==> src/rtl/instr_prefetch_queue_pkg.sv <==
// Shared types and constants for the instruction prefetch queue.
package instr_prefetch_queue_pkg;

  localparam int unsigned INSTR_SIZE  = 32;
  localparam int unsigned WD_SIZE     = 32;
  localparam int unsigned INSTR_BYTES = 4;

  typedef struct packed {
    logic [INSTR_SIZE-1:0] pc;
    logic [INSTR_SIZE-1:0] instr;
  } fq_entry_t;

  typedef enum logic [1:0] {FQ_BOOT, FQ_RUN, FQ_HALT} fq_state_t;

  function automatic logic is_word_aligned(input logic [INSTR_SIZE-1:0] addr);
    return addr[1:0] == 2'b00;
  endfunction

endpackage

==> src/rtl/instr_prefetch_queue_if.sv <==
// Bundle of imem request/response, decode handshake and redirect signals for the prefetch queue.
interface instr_prefetch_queue_if;
  import instr_prefetch_queue_pkg::*;

  logic                  redirect_i;
  logic [INSTR_SIZE-1:0] redirect_pc_i;
  logic [INSTR_SIZE-1:0] imem_addr_o;
  logic                  imem_op_en_o;
  logic                  imem_rd_wr_o;
  logic [WD_SIZE-1:0]    imem_rd_data_i;
  logic                  instr_valid_o;
  logic [INSTR_SIZE-1:0] instr_o;
  logic [INSTR_SIZE-1:0] pc_o;
  logic                  instr_ready_i;
  logic                  misalign_o;

  modport master (
    input  redirect_i, redirect_pc_i, imem_rd_data_i, instr_ready_i,
    output imem_addr_o, imem_op_en_o, imem_rd_wr_o, instr_valid_o, instr_o, pc_o, misalign_o
  );

  modport slave (
    output redirect_i, redirect_pc_i, imem_rd_data_i, instr_ready_i,
    input  imem_addr_o, imem_op_en_o, imem_rd_wr_o, instr_valid_o, instr_o, pc_o, misalign_o
  );

endinterface

==> src/rtl/instr_prefetch_queue_fq_storage.sv <==
// DEPTH-entry {pc,instr} register file: one synchronous write port, one asynchronous read port.
module instr_prefetch_queue_fq_storage
  import instr_prefetch_queue_pkg::*;
#(
  parameter int unsigned DEPTH = 4
) (
  input  logic                     clk,
  input  logic                     reset,
  input  logic                     we_i,
  input  logic [$clog2(DEPTH)-1:0] waddr_i,
  input  fq_entry_t                wdata_i,
  input  logic [$clog2(DEPTH)-1:0] raddr_i,
  output fq_entry_t                rdata_o
);

  fq_entry_t mem_q [DEPTH];

  always_ff @(posedge clk or posedge reset) begin
    if (reset) begin
      for (int i = 0; i < int'(DEPTH); i++) begin
        mem_q[i] <= '0;
      end
    end else if (we_i) begin
      mem_q[waddr_i] <= wdata_i;
    end
  end

  assign rdata_o = mem_q[raddr_i];

endmodule

==> src/rtl/instr_prefetch_queue.sv <==
// Instruction prefetch queue between imem and decode; flushes on redirect from the mem stage.
// Optional FETCH_Q_BYPASS_EN: an unkilled response into an empty queue is presented combinationally.
module instr_prefetch_queue
  import instr_prefetch_queue_pkg::*;
#(
  parameter int unsigned           DEPTH    = 4,
  parameter logic [INSTR_SIZE-1:0] RESET_PC = '0
) (
  input logic                    clk,
  input logic                    reset,
  instr_prefetch_queue_if.master bus
);

  localparam int unsigned     PtrW     = $clog2(DEPTH);
  localparam int unsigned     CntW     = PtrW + 1;
  localparam logic [CntW-1:0] DepthCnt = CntW'(DEPTH);

  fq_state_t             state_q, state_d;
  logic [INSTR_SIZE-1:0] fetch_pc_q, fetch_pc_d;
  logic [INSTR_SIZE-1:0] req_pc_q, req_pc_d;
  logic                  inflight_q, inflight_d;
  logic                  misalign_q, misalign_d;
  logic [PtrW-1:0]       wr_ptr_q, wr_ptr_d;
  logic [PtrW-1:0]       rd_ptr_q, rd_ptr_d;
  logic [CntW-1:0]       count_q, count_d;

  logic      redirect;
  logic      resp_live;
  logic      head_valid;
  logic      out_valid;
  logic      take;
  logic      pop;
  logic      push;
  logic      credit_ok;
  logic      issue;
  fq_entry_t head_entry;
  fq_entry_t resp_entry;
  fq_entry_t out_entry;

  // Handshake, credit and issue decisions
  always_comb begin
    redirect   = bus.redirect_i;
    resp_live  = inflight_q && !redirect;
    head_valid = (count_q != '0);
    resp_entry = '{pc: req_pc_q, instr: bus.imem_rd_data_i};
`ifdef FETCH_Q_BYPASS_EN
    out_valid  = head_valid || resp_live;
    out_entry  = (!head_valid && resp_live) ? resp_entry : head_entry;
`else
    out_valid  = head_valid;
    out_entry  = head_entry;
`endif
    take       = out_valid && bus.instr_ready_i && !redirect;
    pop        = take && head_valid;
    // A bypassed response that decode takes right away never occupies a slot.
    push       = resp_live && !(take && !head_valid);
    // Pops in this cycle do not free credit until the next one.
    credit_ok  = (count_q + CntW'(inflight_q)) < DepthCnt;
    issue      = (state_q == FQ_RUN) && !redirect && credit_ok;
  end

  always_comb begin
    fetch_pc_d = fetch_pc_q;
    req_pc_d   = req_pc_q;
    inflight_d = issue;
    wr_ptr_d   = wr_ptr_q;
    rd_ptr_d   = rd_ptr_q;
    count_d    = count_q;
    if (redirect) begin
      fetch_pc_d = bus.redirect_pc_i;
      wr_ptr_d   = '0;
      rd_ptr_d   = '0;
      count_d    = '0;
    end else begin
      if (issue) begin
        fetch_pc_d = fetch_pc_q + INSTR_SIZE'(INSTR_BYTES);
        req_pc_d   = fetch_pc_q;
      end
      if (push) begin
        wr_ptr_d = wr_ptr_q + PtrW'(1);
      end
      if (pop) begin
        rd_ptr_d = rd_ptr_q + PtrW'(1);
      end
      unique case ({push, pop})
        2'b10:   count_d = count_q + CntW'(1);
        2'b01:   count_d = count_q - CntW'(1);
        default: count_d = count_q;
      endcase
    end
  end

  always_comb begin
    state_d    = state_q;
    misalign_d = misalign_q;
    unique case (state_q)
      FQ_BOOT: state_d = FQ_RUN;
      FQ_RUN:  state_d = FQ_RUN;
      FQ_HALT: state_d = FQ_HALT;
      default: state_d = FQ_BOOT;
    endcase
    if (redirect) begin
      if (is_word_aligned(bus.redirect_pc_i)) begin
        state_d    = FQ_RUN;
        misalign_d = 1'b0;
      end else begin
        state_d    = FQ_HALT;
        misalign_d = 1'b1;
      end
    end
  end

  always_ff @(posedge clk or posedge reset) begin
    if (reset) begin
      state_q    <= FQ_BOOT;
      fetch_pc_q <= RESET_PC;
      req_pc_q   <= '0;
      inflight_q <= 1'b0;
      misalign_q <= 1'b0;
      wr_ptr_q   <= '0;
      rd_ptr_q   <= '0;
      count_q    <= '0;
    end else begin
      state_q    <= state_d;
      fetch_pc_q <= fetch_pc_d;
      req_pc_q   <= req_pc_d;
      inflight_q <= inflight_d;
      misalign_q <= misalign_d;
      wr_ptr_q   <= wr_ptr_d;
      rd_ptr_q   <= rd_ptr_d;
      count_q    <= count_d;
    end
  end

  instr_prefetch_queue_fq_storage #(
    .DEPTH (DEPTH)
  ) u_storage (
    .clk     (clk),
    .reset   (reset),
    .we_i    (push),
    .waddr_i (wr_ptr_q),
    .wdata_i (resp_entry),
    .raddr_i (rd_ptr_q),
    .rdata_o (head_entry)
  );

  assign bus.imem_addr_o   = issue ? fetch_pc_q : '0;
  assign bus.imem_op_en_o  = issue;
  assign bus.imem_rd_wr_o  = 1'b0;
  assign bus.instr_valid_o = out_valid;
  assign bus.instr_o       = out_entry.instr;
  assign bus.pc_o          = out_entry.pc;
  assign bus.misalign_o    = misalign_q;

  no_push_when_full: assert property (@(posedge clk) disable iff (reset)
    !(push && (count_q == DepthCnt)));

endmodule

==> src/flat_wrapper.sv <==
// flat-port wrapper written by rule: the top's interface ports become plain ports
module instr_prefetch_queue_flat import instr_prefetch_queue_pkg::*;
#(
  parameter int unsigned           DEPTH    = 4,
  parameter logic [INSTR_SIZE-1:0] RESET_PC = '0
)
  (clk, reset, bus_redirect_i, bus_redirect_pc_i, bus_imem_rd_data_i, bus_instr_ready_i, bus_imem_addr_o, bus_imem_op_en_o, bus_imem_rd_wr_o, bus_instr_valid_o, bus_instr_o, bus_pc_o, bus_misalign_o);
  instr_prefetch_queue_if bus_i ();
  input logic clk;
  input logic reset;
  input wire logic [$bits(bus_i.redirect_i)-1:0] bus_redirect_i;
  input wire logic [$bits(bus_i.redirect_pc_i)-1:0] bus_redirect_pc_i;
  input wire logic [$bits(bus_i.imem_rd_data_i)-1:0] bus_imem_rd_data_i;
  input wire logic [$bits(bus_i.instr_ready_i)-1:0] bus_instr_ready_i;
  output wire logic [$bits(bus_i.imem_addr_o)-1:0] bus_imem_addr_o;
  output wire logic [$bits(bus_i.imem_op_en_o)-1:0] bus_imem_op_en_o;
  output wire logic [$bits(bus_i.imem_rd_wr_o)-1:0] bus_imem_rd_wr_o;
  output wire logic [$bits(bus_i.instr_valid_o)-1:0] bus_instr_valid_o;
  output wire logic [$bits(bus_i.instr_o)-1:0] bus_instr_o;
  output wire logic [$bits(bus_i.pc_o)-1:0] bus_pc_o;
  output wire logic [$bits(bus_i.misalign_o)-1:0] bus_misalign_o;
  assign bus_i.redirect_i = bus_redirect_i;
  assign bus_i.redirect_pc_i = bus_redirect_pc_i;
  assign bus_i.imem_rd_data_i = bus_imem_rd_data_i;
  assign bus_i.instr_ready_i = bus_instr_ready_i;
  assign bus_imem_addr_o = bus_i.imem_addr_o;
  assign bus_imem_op_en_o = bus_i.imem_op_en_o;
  assign bus_imem_rd_wr_o = bus_i.imem_rd_wr_o;
  assign bus_instr_valid_o = bus_i.instr_valid_o;
  assign bus_instr_o = bus_i.instr_o;
  assign bus_pc_o = bus_i.pc_o;
  assign bus_misalign_o = bus_i.misalign_o;
  instr_prefetch_queue #(.DEPTH(DEPTH), .RESET_PC(RESET_PC)) u_core (.clk(clk), .reset(reset), .bus(bus_i));
endmodule
==> config.mk <==
export PLATFORM = asap7
export DESIGN_NAME = instr_prefetch_queue_flat
export DESIGN_NICKNAME = d
export VERILOG_FILES = /design/src/rtl/instr_prefetch_queue_pkg.sv /design/src/rtl/instr_prefetch_queue_if.sv /design/src/rtl/instr_prefetch_queue_fq_storage.sv /design/src/rtl/instr_prefetch_queue.sv /design/src/flat_wrapper.sv
export SDC_FILE = /design/constraint.sdc
export NUM_CORES = 1
export LEC_CHECK = 0
export ABC_AREA = 0
export BUFFER_PORTS_ARGS = -buffer_cell BUFx2_ASAP7_75t_R
export CAP_MARGIN = 20
export CELL_PAD_IN_SITES_DETAIL_PLACEMENT = 1
export CELL_PAD_IN_SITES_GLOBAL_PLACEMENT = 2
export CORE_ASPECT_RATIO = 1.25
export CORE_MARGIN = 1
export CORE_UTILIZATION = 41
export CORNER = BC
export DETAILED_ROUTE_END_ITERATION = 16
export PLACE_DENSITY_LB_ADDON = 0.1
export SLEW_MARGIN = 0
export SYNTH_ARGS = -nofsm -noshare
export SYNTH_HDL_FRONTEND = slang
export SYNTH_SLANG_ARGS = --single-unit
==> constraint.sdc <==
# times in ps, capacitances in fF
create_clock -name clk -period 760 [get_ports clk]
set_input_delay 0 -clock clk [delete_from_list [all_inputs] [get_ports clk]]
set_output_delay 0 -clock clk [all_outputs]
set_load 3 [all_outputs]
# After elaboration in Yosys (flattened, before gate mapping)
# Cells that the tools add are included.
[op_classes]
bitwise = 3
shifts = 0
n_addsub = 6
n_mux = 19
reduce_logical = 21
div = 0
eq_ne = 4
magnitude_cmp = 4
mul = 0
[ops]
columns = ["op", "count"]
rows = [
  ["256-bit bitwise mux", 1],
  ["64-bit two-way mux", 3],
  ["64-bit binary-select mux with 2-bit select", 1],
  ["64-bit demux with 2-bit select", 1],
  ["32-bit two-way mux", 3],
  ["32-bit by 3-bit adder with 32-bit output (second input constant)", 1],
  ["2-bit two-way mux", 6],
  ["1-bit logical AND", 9],
  ["3-bit >= comparator (second input constant)", 2],
  ["2-bit NOT with 3-bit output", 2],
  ["3-bit one-hot mux with 2 select lines", 1],
  ["2-bit nonzero test", 3],
  ["3-bit nonzero test", 2],
  ["2-bit by 1-bit adder with 2-bit output (second input constant)", 2],
  ["2-bit by 1-bit == test with 1-bit output (second input constant)", 2],
  ["2-bit == test (second input constant)", 2],
  ["2-bit logical NOT", 2],
  ["2-bit one-hot mux with 2 select lines", 1],
  ["3-bit by 1-bit adder with 3-bit output", 1],
  ["3-bit by 1-bit adder with 3-bit output (second input constant)", 1],
  ["1-bit logical NOT", 3],
  ["3-bit by 1-bit < comparator with 1-bit output (second input constant)", 1],
  ["3-bit < comparator (second input constant)", 1],
  ["3-bit two-way mux", 1],
  ["other kinds (5)", 5],
]
[totals]
ram_bits = 0
mem_bits_ro = 0
latch_bits = 0
regBits = 331
wordCells = 73
mem_count = 0

# Depth between registers and ports, before layout
# Gate-level depths: netlist of the first run.
[logic_depth]
depth_word = 9
mapped_depth = 8
mapped_depth_nobuf = 6

# By module
# From an unflattened synthesis of the first run, not the netlist that was laid out.
[hier_totals]
hier_cells = 1878
hier_area_um2 = 264.744
[by_module_without_submodules]
columns = ["mod", "cells_per_inst", "seq_area_each_um2", "area_per_inst_um2", "n_inst"]
rows = [
  ["instr_prefetch_queue_fq_storage", 1424, 97.044, 202.531, 1],
  ["instr_prefetch_queue", 454, 28.431, 62.213, 1],
]

# Worst setup path before layout of the first run
# Ideal clock, no wire load.
[synth_path]
kind = "register to register"
from = "reg u_core.fetch_pc_q[2]"
to = "reg u_core.fetch_pc_q[29]"
setup_ps = 14.9
path_stages_with_launch = 7
slack_ps = 539.2
n_path_buf = 1
synth_period_minus_slack_ps = 220.8
arrival_ps = 205.9
path_cell_list = "DFFASRHQNx1 OR4x2 OR4x1 BUFx6f NOR2x1 AND5x1 AO221x1"
[synth_via]
elab_chain_len = 3
[synth_lines]
columns = ["element", "line_no", "source"]
rows = [
  ["start: declaration", "instr_prefetch_queue.sv:19", "logic [INSTR_SIZE-1:0] fetch_pc_q, fetch_pc_d;"],
  ["start signal: assignment", "instr_prefetch_queue.sv:125", "fetch_pc_q <= fetch_pc_d;"],
  ["32-bit by 3-bit adder with 32-bit output", "instr_prefetch_queue.sv:76", "fetch_pc_d = fetch_pc_q + INSTR_SIZE'(INSTR_BYTES);"],
  ["32-bit two-way mux", "instr_prefetch_queue.sv:75", "if (issue) begin"],
  ["32-bit two-way mux", "instr_prefetch_queue.sv:69", "if (redirect) begin"],
]
# Every way passes these cells. The select of a mux whose other input is x is not followed.
# A chain may end at the register's enable or synchronous reset.

# Final worst setup path of the first run
[layout_path]
from = "reg u_core.inflight_q"
to = "out bus_imem_addr_o[3]"
[layout_via]
elab_chain_len = 4
[layout_lines]
columns = ["element", "line_no", "source"]
rows = [
  ["start: declaration", "instr_prefetch_queue.sv:21", "logic inflight_q, inflight_d;"],
  ["start signal: assignment", "instr_prefetch_queue.sv:127", "inflight_q <= inflight_d;"],
  ["3-bit by 1-bit adder with 3-bit output", "instr_prefetch_queue.sv:58", "credit_ok = (count_q + CntW'(inflight_q)) < DepthCnt;"],
  ["3-bit < comparator", "instr_prefetch_queue.sv:58", ""],
  ["1-bit logical AND", "instr_prefetch_queue.sv:59", "issue = (state_q == FQ_RUN) && !redirect && credit_ok;"],
  ["32-bit two-way mux", "instr_prefetch_queue.sv:147", "assign bus.imem_addr_o = issue ? fetch_pc_q : '0;"],
  ["end: declaration", "flat_wrapper.sv:15", "output wire logic [$bits(bus_i.imem_addr_o)-1:0] bus_imem_addr_o;"],
]
# Every way passes these cells.

==> out/summary.txt, run 1 <==
================================================================================
Number of fill cells in the layout                                          4231
Clk buf depth                                                                  3
Clock share of power                                                       0.242
Cell with the most instances after synthesis                        DFFASRHQNx1_ASAP7_75t_R
Global-route wire length before repair                                   9520 um
Vias                                                                       18500
Starting density of the core                                               0.416
Buf/Inv on CP                                                                  3
Final cell utilization of the core                                         0.514
Leakage                                                                   166 nW
Cell internal power dissipation                                        0.00137 W
Syn. warnings                                                                  1
Count of unique library cells instantiated by Yosys                           30
Synth top area share                                                       0.502
Maximum number of pins on one net before global-route repair                 117
Fin Setup TNS                                                               0 ps
Result of the run                                                      completed
Final period util                                                          0.583
Area of the core region                                                  601 um2
Seq/Total Area, Yosys                                                      0.502
Commonest cells in the synthesized netlist                          DFFASRHQNx1_ASAP7_75t_R (331), NAND2x1_ASAP7_75t_R (218), OA21x2_ASAP7_75t_R (217), INVx1_ASAP7_75t_R (166), AO21x1_ASAP7_75t_R (153)
Detail Route M3 WL                                                       3090 um
Flops & latches, synth                                                       331
Count of cells resized by post-cts repair                                      0
Buffers on Ports                                                             166
DIE WIDTH                                                                24.1 um
Critical path's largest stage delay                                        78 ps
Number of antenna-violating nets in the routed design                          0
Clk sinks                                                                    331
Total power divided by cell area                                     6810 mW/mm2
Number of top-level pins                                                     168
Worst slew margin relative to its limit                                   0.0552
Setup repair after global routing missed its margin                           no
Crit-path max FO                                                              45
Endpoint required time on the critical path                               760 ps
Number of diodes added for antenna fixing                                      0
Final RePlAce weighted congestion                                          0.519
Critical Path Sink Type                                             primary output
Top cells by area, synth                                            DFFASRHQNx1_ASAP7_75t_R (50%), OA21x2_ASAP7_75t_R (8.9%), NAND2x1_ASAP7_75t_R (7.6%)
First DRT Iteration DRCs                                                     364
Net count reported at finish                                                2574
CTS tree                                                                   built
Final Slew Violations                                                          0
Combined global-route utilization of all metal layers                      0.101
Pin slew with the least headroom to its limit                             302 ps
Max-cap viol count                                                             0
1st-pass router iterations                                                     4
Max frequency                                                           2260 MHz
Worst hold slack                                                         1.53 ps
Via-per-instance ratio                                                      6.82
Worst Clk Skew                                                           7.23 ps
Average size of a mapped cell                                          0.143 um2
Master cell of the clock root buffer                                BUFx8_ASAP7_75t_R
Num rows                                                                     101
Post-DP HPWL                                                             3380 um
Die Y                                                                    29.6 um
Non-Filler Instances                                                        2719
Final hold violation count                                                     0
Cell taking the most area after synthesis                           DFFASRHQNx1_ASAP7_75t_R
Sw Pwr                                                                0.000728 W
Total congestion overflow                                                      0
Routed M4 length                                                          393 um
Count of unresolved DRC violations after routing                               0
Synthesized netlist cell count                                              1744
Area of the die                                                          713 um2
Logic pwr share                                                            0.381
Wire length on M2                                                        2450 um
Placed insts                                                                2326
Classification of the worst setup path                              flip-flop to primary output
Number of clock buffers inserted by TritonCTS                                 19
Critical path's slowest cell                                        DFFASRHQNx1_ASAP7_75t_R
Part of the total power dissipated in sequential elements                  0.377
Wire length per cell after detailed routing                              2.22 um
Kind of cell adding the most delay to the critical path             simple AND/OR/NAND/NOR gates
Postcts setup bufs                                                             0
Clock-pin transition on the worst setup and hold timing paths              13 ps
Share of synthesized flip-flops with an asynchronous set or reset           1.00
Clock latency on the worst-skew pair                                       68 ps
Final period demand of the worst path                                     443 ps
H-tree levels                                                                  1
Layout overhead on the synthesized area                                    23.4%
Startpoint type of the worst setup path                                flip-flop
WP data arrival                                                           443 ps
Finish-stage setup viols                                                       0
Critical Path, Cell by Cell                                         OR3x1 > XOR2x2 > OR2x2 > INVx2 > BUFx3 > AND2x2 > BUFx2
Sw frac                                                                    0.347
Predominant post-synthesis flop cell                                DFFASRHQNx1_ASAP7_75t_R
Cell Area, Synth                                                         250 um2
Share of layout cells above drive strength 1                               0.419
Routed wire length                                                       6040 um
Maximum resistive drop on vdd                                            4.50 mV
Via count of the first global-routing pass                                 18100
Worst hold-check path type                                          input port to async pin
================================================================================
-- through the flow --
stage	power, W	area (um2)	worst slack (ps)
finish	0.00210	309	317
global route	0.00217	309	307
CTS	0.00211	309	327
detailed placement	0.00155	275	389
global placement	0.00155	275	391
floorplan	0.00139	265	127
-- routing by layer --
| metal | GRT usage | part of all wire |
|---|---|---|
| M7 | 0 | 0 |
| M6 | 0 | 0 |
| M5 | 0.0130 | 0.017 |
| M4 | 0.0175 | 0.065 |
| M3 | 0.220 | 0.51 |
| M2 | 0.242 | 0.41 |
-- state kept, by name, summed over array words and instances, names as in the netlist --
signal,count
u_core.bus.misalign_o,1
u_core.count_q,3
u_core.fetch_pc_q,32
u_core.inflight_q,1
u_core.rd_ptr_q,2
u_core.req_pc_q,32
u_core.state_q,2
u_core.u_storage.mem_q,256
u_core.wr_ptr_q,2
-- layout by cell type (no fill, tap or decap), types with 7 or more instances in the layout --
master / instances
AOI21x1_ASAP7_75t_R: 74
AND2x2_ASAP7_75t_R: 103
BUFx2_ASAP7_75t_R: 531
BUFx16f_ASAP7_75t_R: 16
AO22x1_ASAP7_75t_R: 7
INVx1_ASAP7_75t_R: 164
AND4x1_ASAP7_75t_R: 10
DFFASRHQNx1_ASAP7_75t_R: 331
BUFx8_ASAP7_75t_R: 8
OR3x1_ASAP7_75t_R: 27
NAND2x1_ASAP7_75t_R: 218
AO32x1_ASAP7_75t_R: 8
OR2x2_ASAP7_75t_R: 74
NOR2x1_ASAP7_75t_R: 95
BUFx3_ASAP7_75t_R: 8
AND3x1_ASAP7_75t_R: 9
OA211x2_ASAP7_75t_R: 71
TIEHIx1_ASAP7_75t_R: 331
AO21x1_ASAP7_75t_R: 153
AO221x1_ASAP7_75t_R: 10
OA21x2_ASAP7_75t_R: 217
OR4x1_ASAP7_75t_R: 9
-- timing repair --
action | CTS | global route
hold endpoints to repair | 222 | 0
endpoints found under the setup margin | 0 | 0
hold buffers | 361 | 0
-- cell families after synthesis --
logic type      after synthesis  share of synthesized area
buf+inv                     296                     0.0675
other cells                   2                   0.000350
flops                       331                      0.502
xor+xnor                      8                    0.00513
compound gates              548                      0.228
simple gates                559                      0.198
-- path summary, 6_finish.rpt --
path	cells past startpoint	slack, ps	to	startpoint
setup / recovery	7	317	bus_imem_addr_o[3]	u_core.inflight_q$_DFF_PP0_
hold / removal	6	2	u_core.u_storage.mem_q[120]$_DFFE_PP0P_	reset
setup reg to reg	9	349	u_core.fetch_pc_q[3]$_DFFE_PP0P_	u_core.inflight_q$_DFF_PP0_
hold reg to reg	1	40	u_core.u_storage.mem_q[112]$_DFFE_PP0P_	u_core.u_storage.mem_q[112]$_DFFE_PP0P_
max in group asynchronous	6	675	u_core.req_pc_q[20]$_DFFE_PP0P_	reset
min in group clk	7	9	u_core.fetch_pc_q[4]$_DFFE_PP0P_	bus_redirect_pc_i[4]
-- tightest hold or removal path, delay by kind of cell --
family	cells	cell delay, ps
buf+inv	6	87
-- area by class of cell --
type / count / area (um2) / share of cell area
repair buffers: 541 / 40.0 / 0.130
flip-flops and latches: 331 / 125 / 0.407
multi-input cells: 1115 / 108 / 0.349
clock buffers: 31 / 7.52 / 0.0244
clock inverters: 1 / 0.190 / 0.000614
tie cells: 332 / 14.5 / 0.0470
inverters: 166 / 7.30 / 0.0237
well taps: 202 / 5.89 / 0.0191
-- power by group through the flow --
stage | logic, W | registers, W | clock network (W)
5_1_grt | 0.000839 | 0.000799 | 0.000532
3_5_place_dp | 0.000747 | 0.000805 | 0
4_1_cts | 0.000800 | 0.000793 | 0.000516
2_1_floorplan | 0.000585 | 0.000805 | 0
6_report | 0.000801 | 0.000792 | 0.000508
3_3_place_gp | 0.000742 | 0.000804 | 0
(Power assumes the default switching activity.)
==> inputs of run 2 (changes only) <==
==> constraint.sdc (replaced) <==
# times in ps, capacitances in fF
create_clock -name clk -period 450 [get_ports clk]
set_input_delay 0 -clock clk [delete_from_list [all_inputs] [get_ports clk]]
set_output_delay 0 -clock clk [all_outputs]
set_load 3 [all_outputs]
==> out/summary.txt, run 2 (synthesis gave the netlist of run 1 again) <==
=====================================================================================
Result of the run                                                           completed
Most frequent standard cell in the layout excluding fill and tap cells   BUFx2_ASAP7_75t_R
Die Y                                                                         29.6 um   unchanged
Area of combinational cells with multiple inputs                              108 um2   unchanged
Clk buf depth                                                                       3   unchanged
Num rows                                                                          101   unchanged
Clock-pin transition on the worst setup and hold timing paths                   17 ps   +3 ps
Master cell of the clock root buffer                                     BUFx8_ASAP7_75t_R
Fin Setup TNS                                                                    0 ps   unchanged
Startpoint type of the worst setup path                                     flip-flop
Global Route M2 Usage                                                           0.237   -0.00457
Maximum resistive drop on vdd                                                 5.48 mV   +22%
CTS tree                                                                        built
Largest register by flop count                                           u_core.u_storage.mem_q
Net count reported at finish                                                     2586   +0.47%
Wire length per cell after detailed routing                                   2.23 um   +0.43%
Area of the core region                                                       601 um2   unchanged
Starting density of the core                                                    0.416   unchanged
Max frequency                                                                2840 MHz
Pin slew with the least headroom to its limit                                  264 ps   -38.8 ps
CP Capture Point                                                         bus_imem_addr_o[11]
Classification of the worst setup path                                   flip-flop to primary output
Via-per-instance ratio                                                           6.81   -0.14%
1st-pass router iterations                                                          4   unchanged
Final RePlAce weighted congestion                                               0.540   +4.0%
Clk sinks                                                                         331   unchanged
Post-DP HPWL                                                                  3520 um   +4.2%
Number of top-level pins                                                          168   unchanged
Area of the die                                                               713 um2   unchanged
Number of fill cells in the layout                                               4266   +0.83%
Worst Reg-to-Reg Cells                                                              9   unchanged
Area taken by flip-flops and latches                                          125 um2   unchanged
Number of diodes added for antenna fixing                                           0   unchanged
Worst hold-check path type                                               input port to flip-flop
Endpoint required time on the critical path                                    450 ps   -310 ps
Worst setup slack for register-to-register paths                               133 ps   -217 ps
Count of cells resized by post-cts repair                                           0   unchanged
Finish-stage setup viols                                                            0   unchanged
Routing usage on M3                                                             0.226   +0.00522
Share of layout cells above drive strength 1                                    0.422   +0.00298
Postcts setup bufs                                                                  0   unchanged
Critical Path Sink Type                                                  primary output
Critical path launch point                                               u_core.inflight_q$_DFF_PP0_
Total congestion overflow                                                           0   unchanged
Setup repair after global routing missed its margin                                no
Reg-to-reg endpoint                                                      u_core.fetch_pc_q[5]$_DFFE_PP0P_
Number of clock buffers inserted by TritonCTS                                      19   unchanged
Reg2reg start                                                            u_core.inflight_q$_DFF_PP0_
Clock latency on the worst-skew pair                                            72 ps   +3 ps
Count of unresolved DRC violations after routing                                    0   unchanged
H-tree levels                                                                       1   unchanged
Max reg flops                                                                     256   unchanged
Final period util                                                               0.783
Worst slew margin relative to its limit                                         0.177   +0.121
First DRT Iteration DRCs                                                          395   +8.5%
Maximum number of pins on one net before global-route repair                      121   +3.4%
DIE WIDTH                                                                     24.1 um   unchanged
Crit-path max FO                                                                   42   -6.7%
Final Slew Violations                                                               0   unchanged
Total power divided by cell area                                         11400 mW/mm2   +68%
Final period demand of the worst path                                          352 ps
Layout overhead on the synthesized area                                         24.0%
Max-cap viol count                                                                  0   unchanged
Via count of the first global-routing pass                                      17900   -0.69%
Global-route wire length before repair                                        9530 um   about the same
Most frequent cells in the layout                                        BUFx2_ASAP7_75t_R (535), DFFASRHQNx1_ASAP7_75t_R (331), TIEHIx1_ASAP7_75t_R (331)
Leakage                                                                        167 nW   +1.0%
Largest registers ranked by flip-flop count                              u_core.u_storage.mem_q x256, u_core.fetch_pc_q x32, u_core.req_pc_q x32
WP data arrival                                                                352 ps   -91 ps
Vias                                                                            18600   +0.33%
M4 track utilization from global routing                                       0.0190   +0.00146
Most crowded layer after global routing                                            M2
Placed insts                                                                     2333   +0.30%
Combined global-route utilization of all metal layers                           0.102   +0.000547
Number of antenna-violating nets in the routed design                               0   unchanged
Worst Clk Skew                                                                7.61 ps   +0.376 ps
Non-Filler Instances                                                             2732   +0.48%
Final hold violation count                                                          0   unchanged
Routed wire length                                                            6090 um   +0.91%
Buffers on Ports                                                                  166   unchanged
=====================================================================================
==> run 2: worst min path at each step <==
stage | start | endpoint | depth (start not counted)
6_report | bus_imem_rd_data_i[0] | u_core.u_storage.mem_q[64]$_DFFE_PP0P_ | 7
2_1_floorplan | bus_redirect_pc_i[0] | u_core.fetch_pc_q[0]$_DFFE_PP0P_ | 1
4_1_cts | bus_redirect_pc_i[4] | u_core.fetch_pc_q[4]$_DFFE_PP0P_ | 7
5_1_grt | bus_redirect_pc_i[4] | u_core.fetch_pc_q[4]$_DFFE_PP0P_ | 7
3_3_place_gp | reset | u_core.u_storage.mem_q[216]$_DFFE_PP0P_ | 2
3_5_place_dp | reset | u_core.u_storage.mem_q[216]$_DFFE_PP0P_ | 2
==> run 2: timing repair <==
action / CTS / global route
hold buffers: 365 / 1
setup endpoints to repair: 0 / 0
endpoints found under the hold margin: 229 / 1
==> run 2: layer usage <==
layer / vias up / wire (um)
M4: 105 / 402
M1: 6936 / -
M3: 755 / 3150
M6: 0 / 0
M2: 10800 / 2440
M7: - / 0
M5: 0 / 92
==> run 2: critical path: stages, from the launching register on <==
cell and delay, ps:
DFFASRHQNx1_ASAP7_75t_R 79, OR3x1_ASAP7_75t_R 36, XOR2x2_ASAP7_75t_R 29, OR2x2_ASAP7_75t_R 19
INVx2_ASAP7_75t_R 28, BUFx3_ASAP7_75t_R 42, AND2x2_ASAP7_75t_R 23, BUFx2_ASAP7_75t_R 16
==> run 2: area by class of cell <==
class,instances,area share
Inverter,166,0.0237
Sequential cell,331,0.405
Clock buffer,28,0.0227
Tie cell,332,0.0468
Multi-Input combinational cell,1115,0.347
Tap cell,202,0.0190
Clock inverter,5,0.00263
Timing Repair Buffer,553,0.133
==> run 2: metrics by stage <==
stage / utilization / area (um2) / hold slack (ps) / setup slack (ps) / total power [W]
global route: 0.516 / 310 / 2.98 / 84.3 / 0.00365
global placement: 0.459 / 276 / 14.0 / 156 / 0.00260
CTS: 0.516 / 310 / 0.0170 / 91.6 / 0.00355
finish: 0.516 / 310 / 5.05 / 97.8 / 0.00354
floorplan: - / 265 / 2.30 / 137 / 0.00233
detailed placement: 0.459 / 276 / 13.6 / 152 / 0.00261
==> run 2: power breakdown <==
part | total [W] | switching (W) | internal (W)
Combinational | 0.00134 | 0.000672 | 0.000665
Clock | 0.000858 | 0.000412 | 0.000445
Sequential | 0.00134 | 0.000166 | 0.00118
Total | 0.00354 | 0.00125 | 0.00229
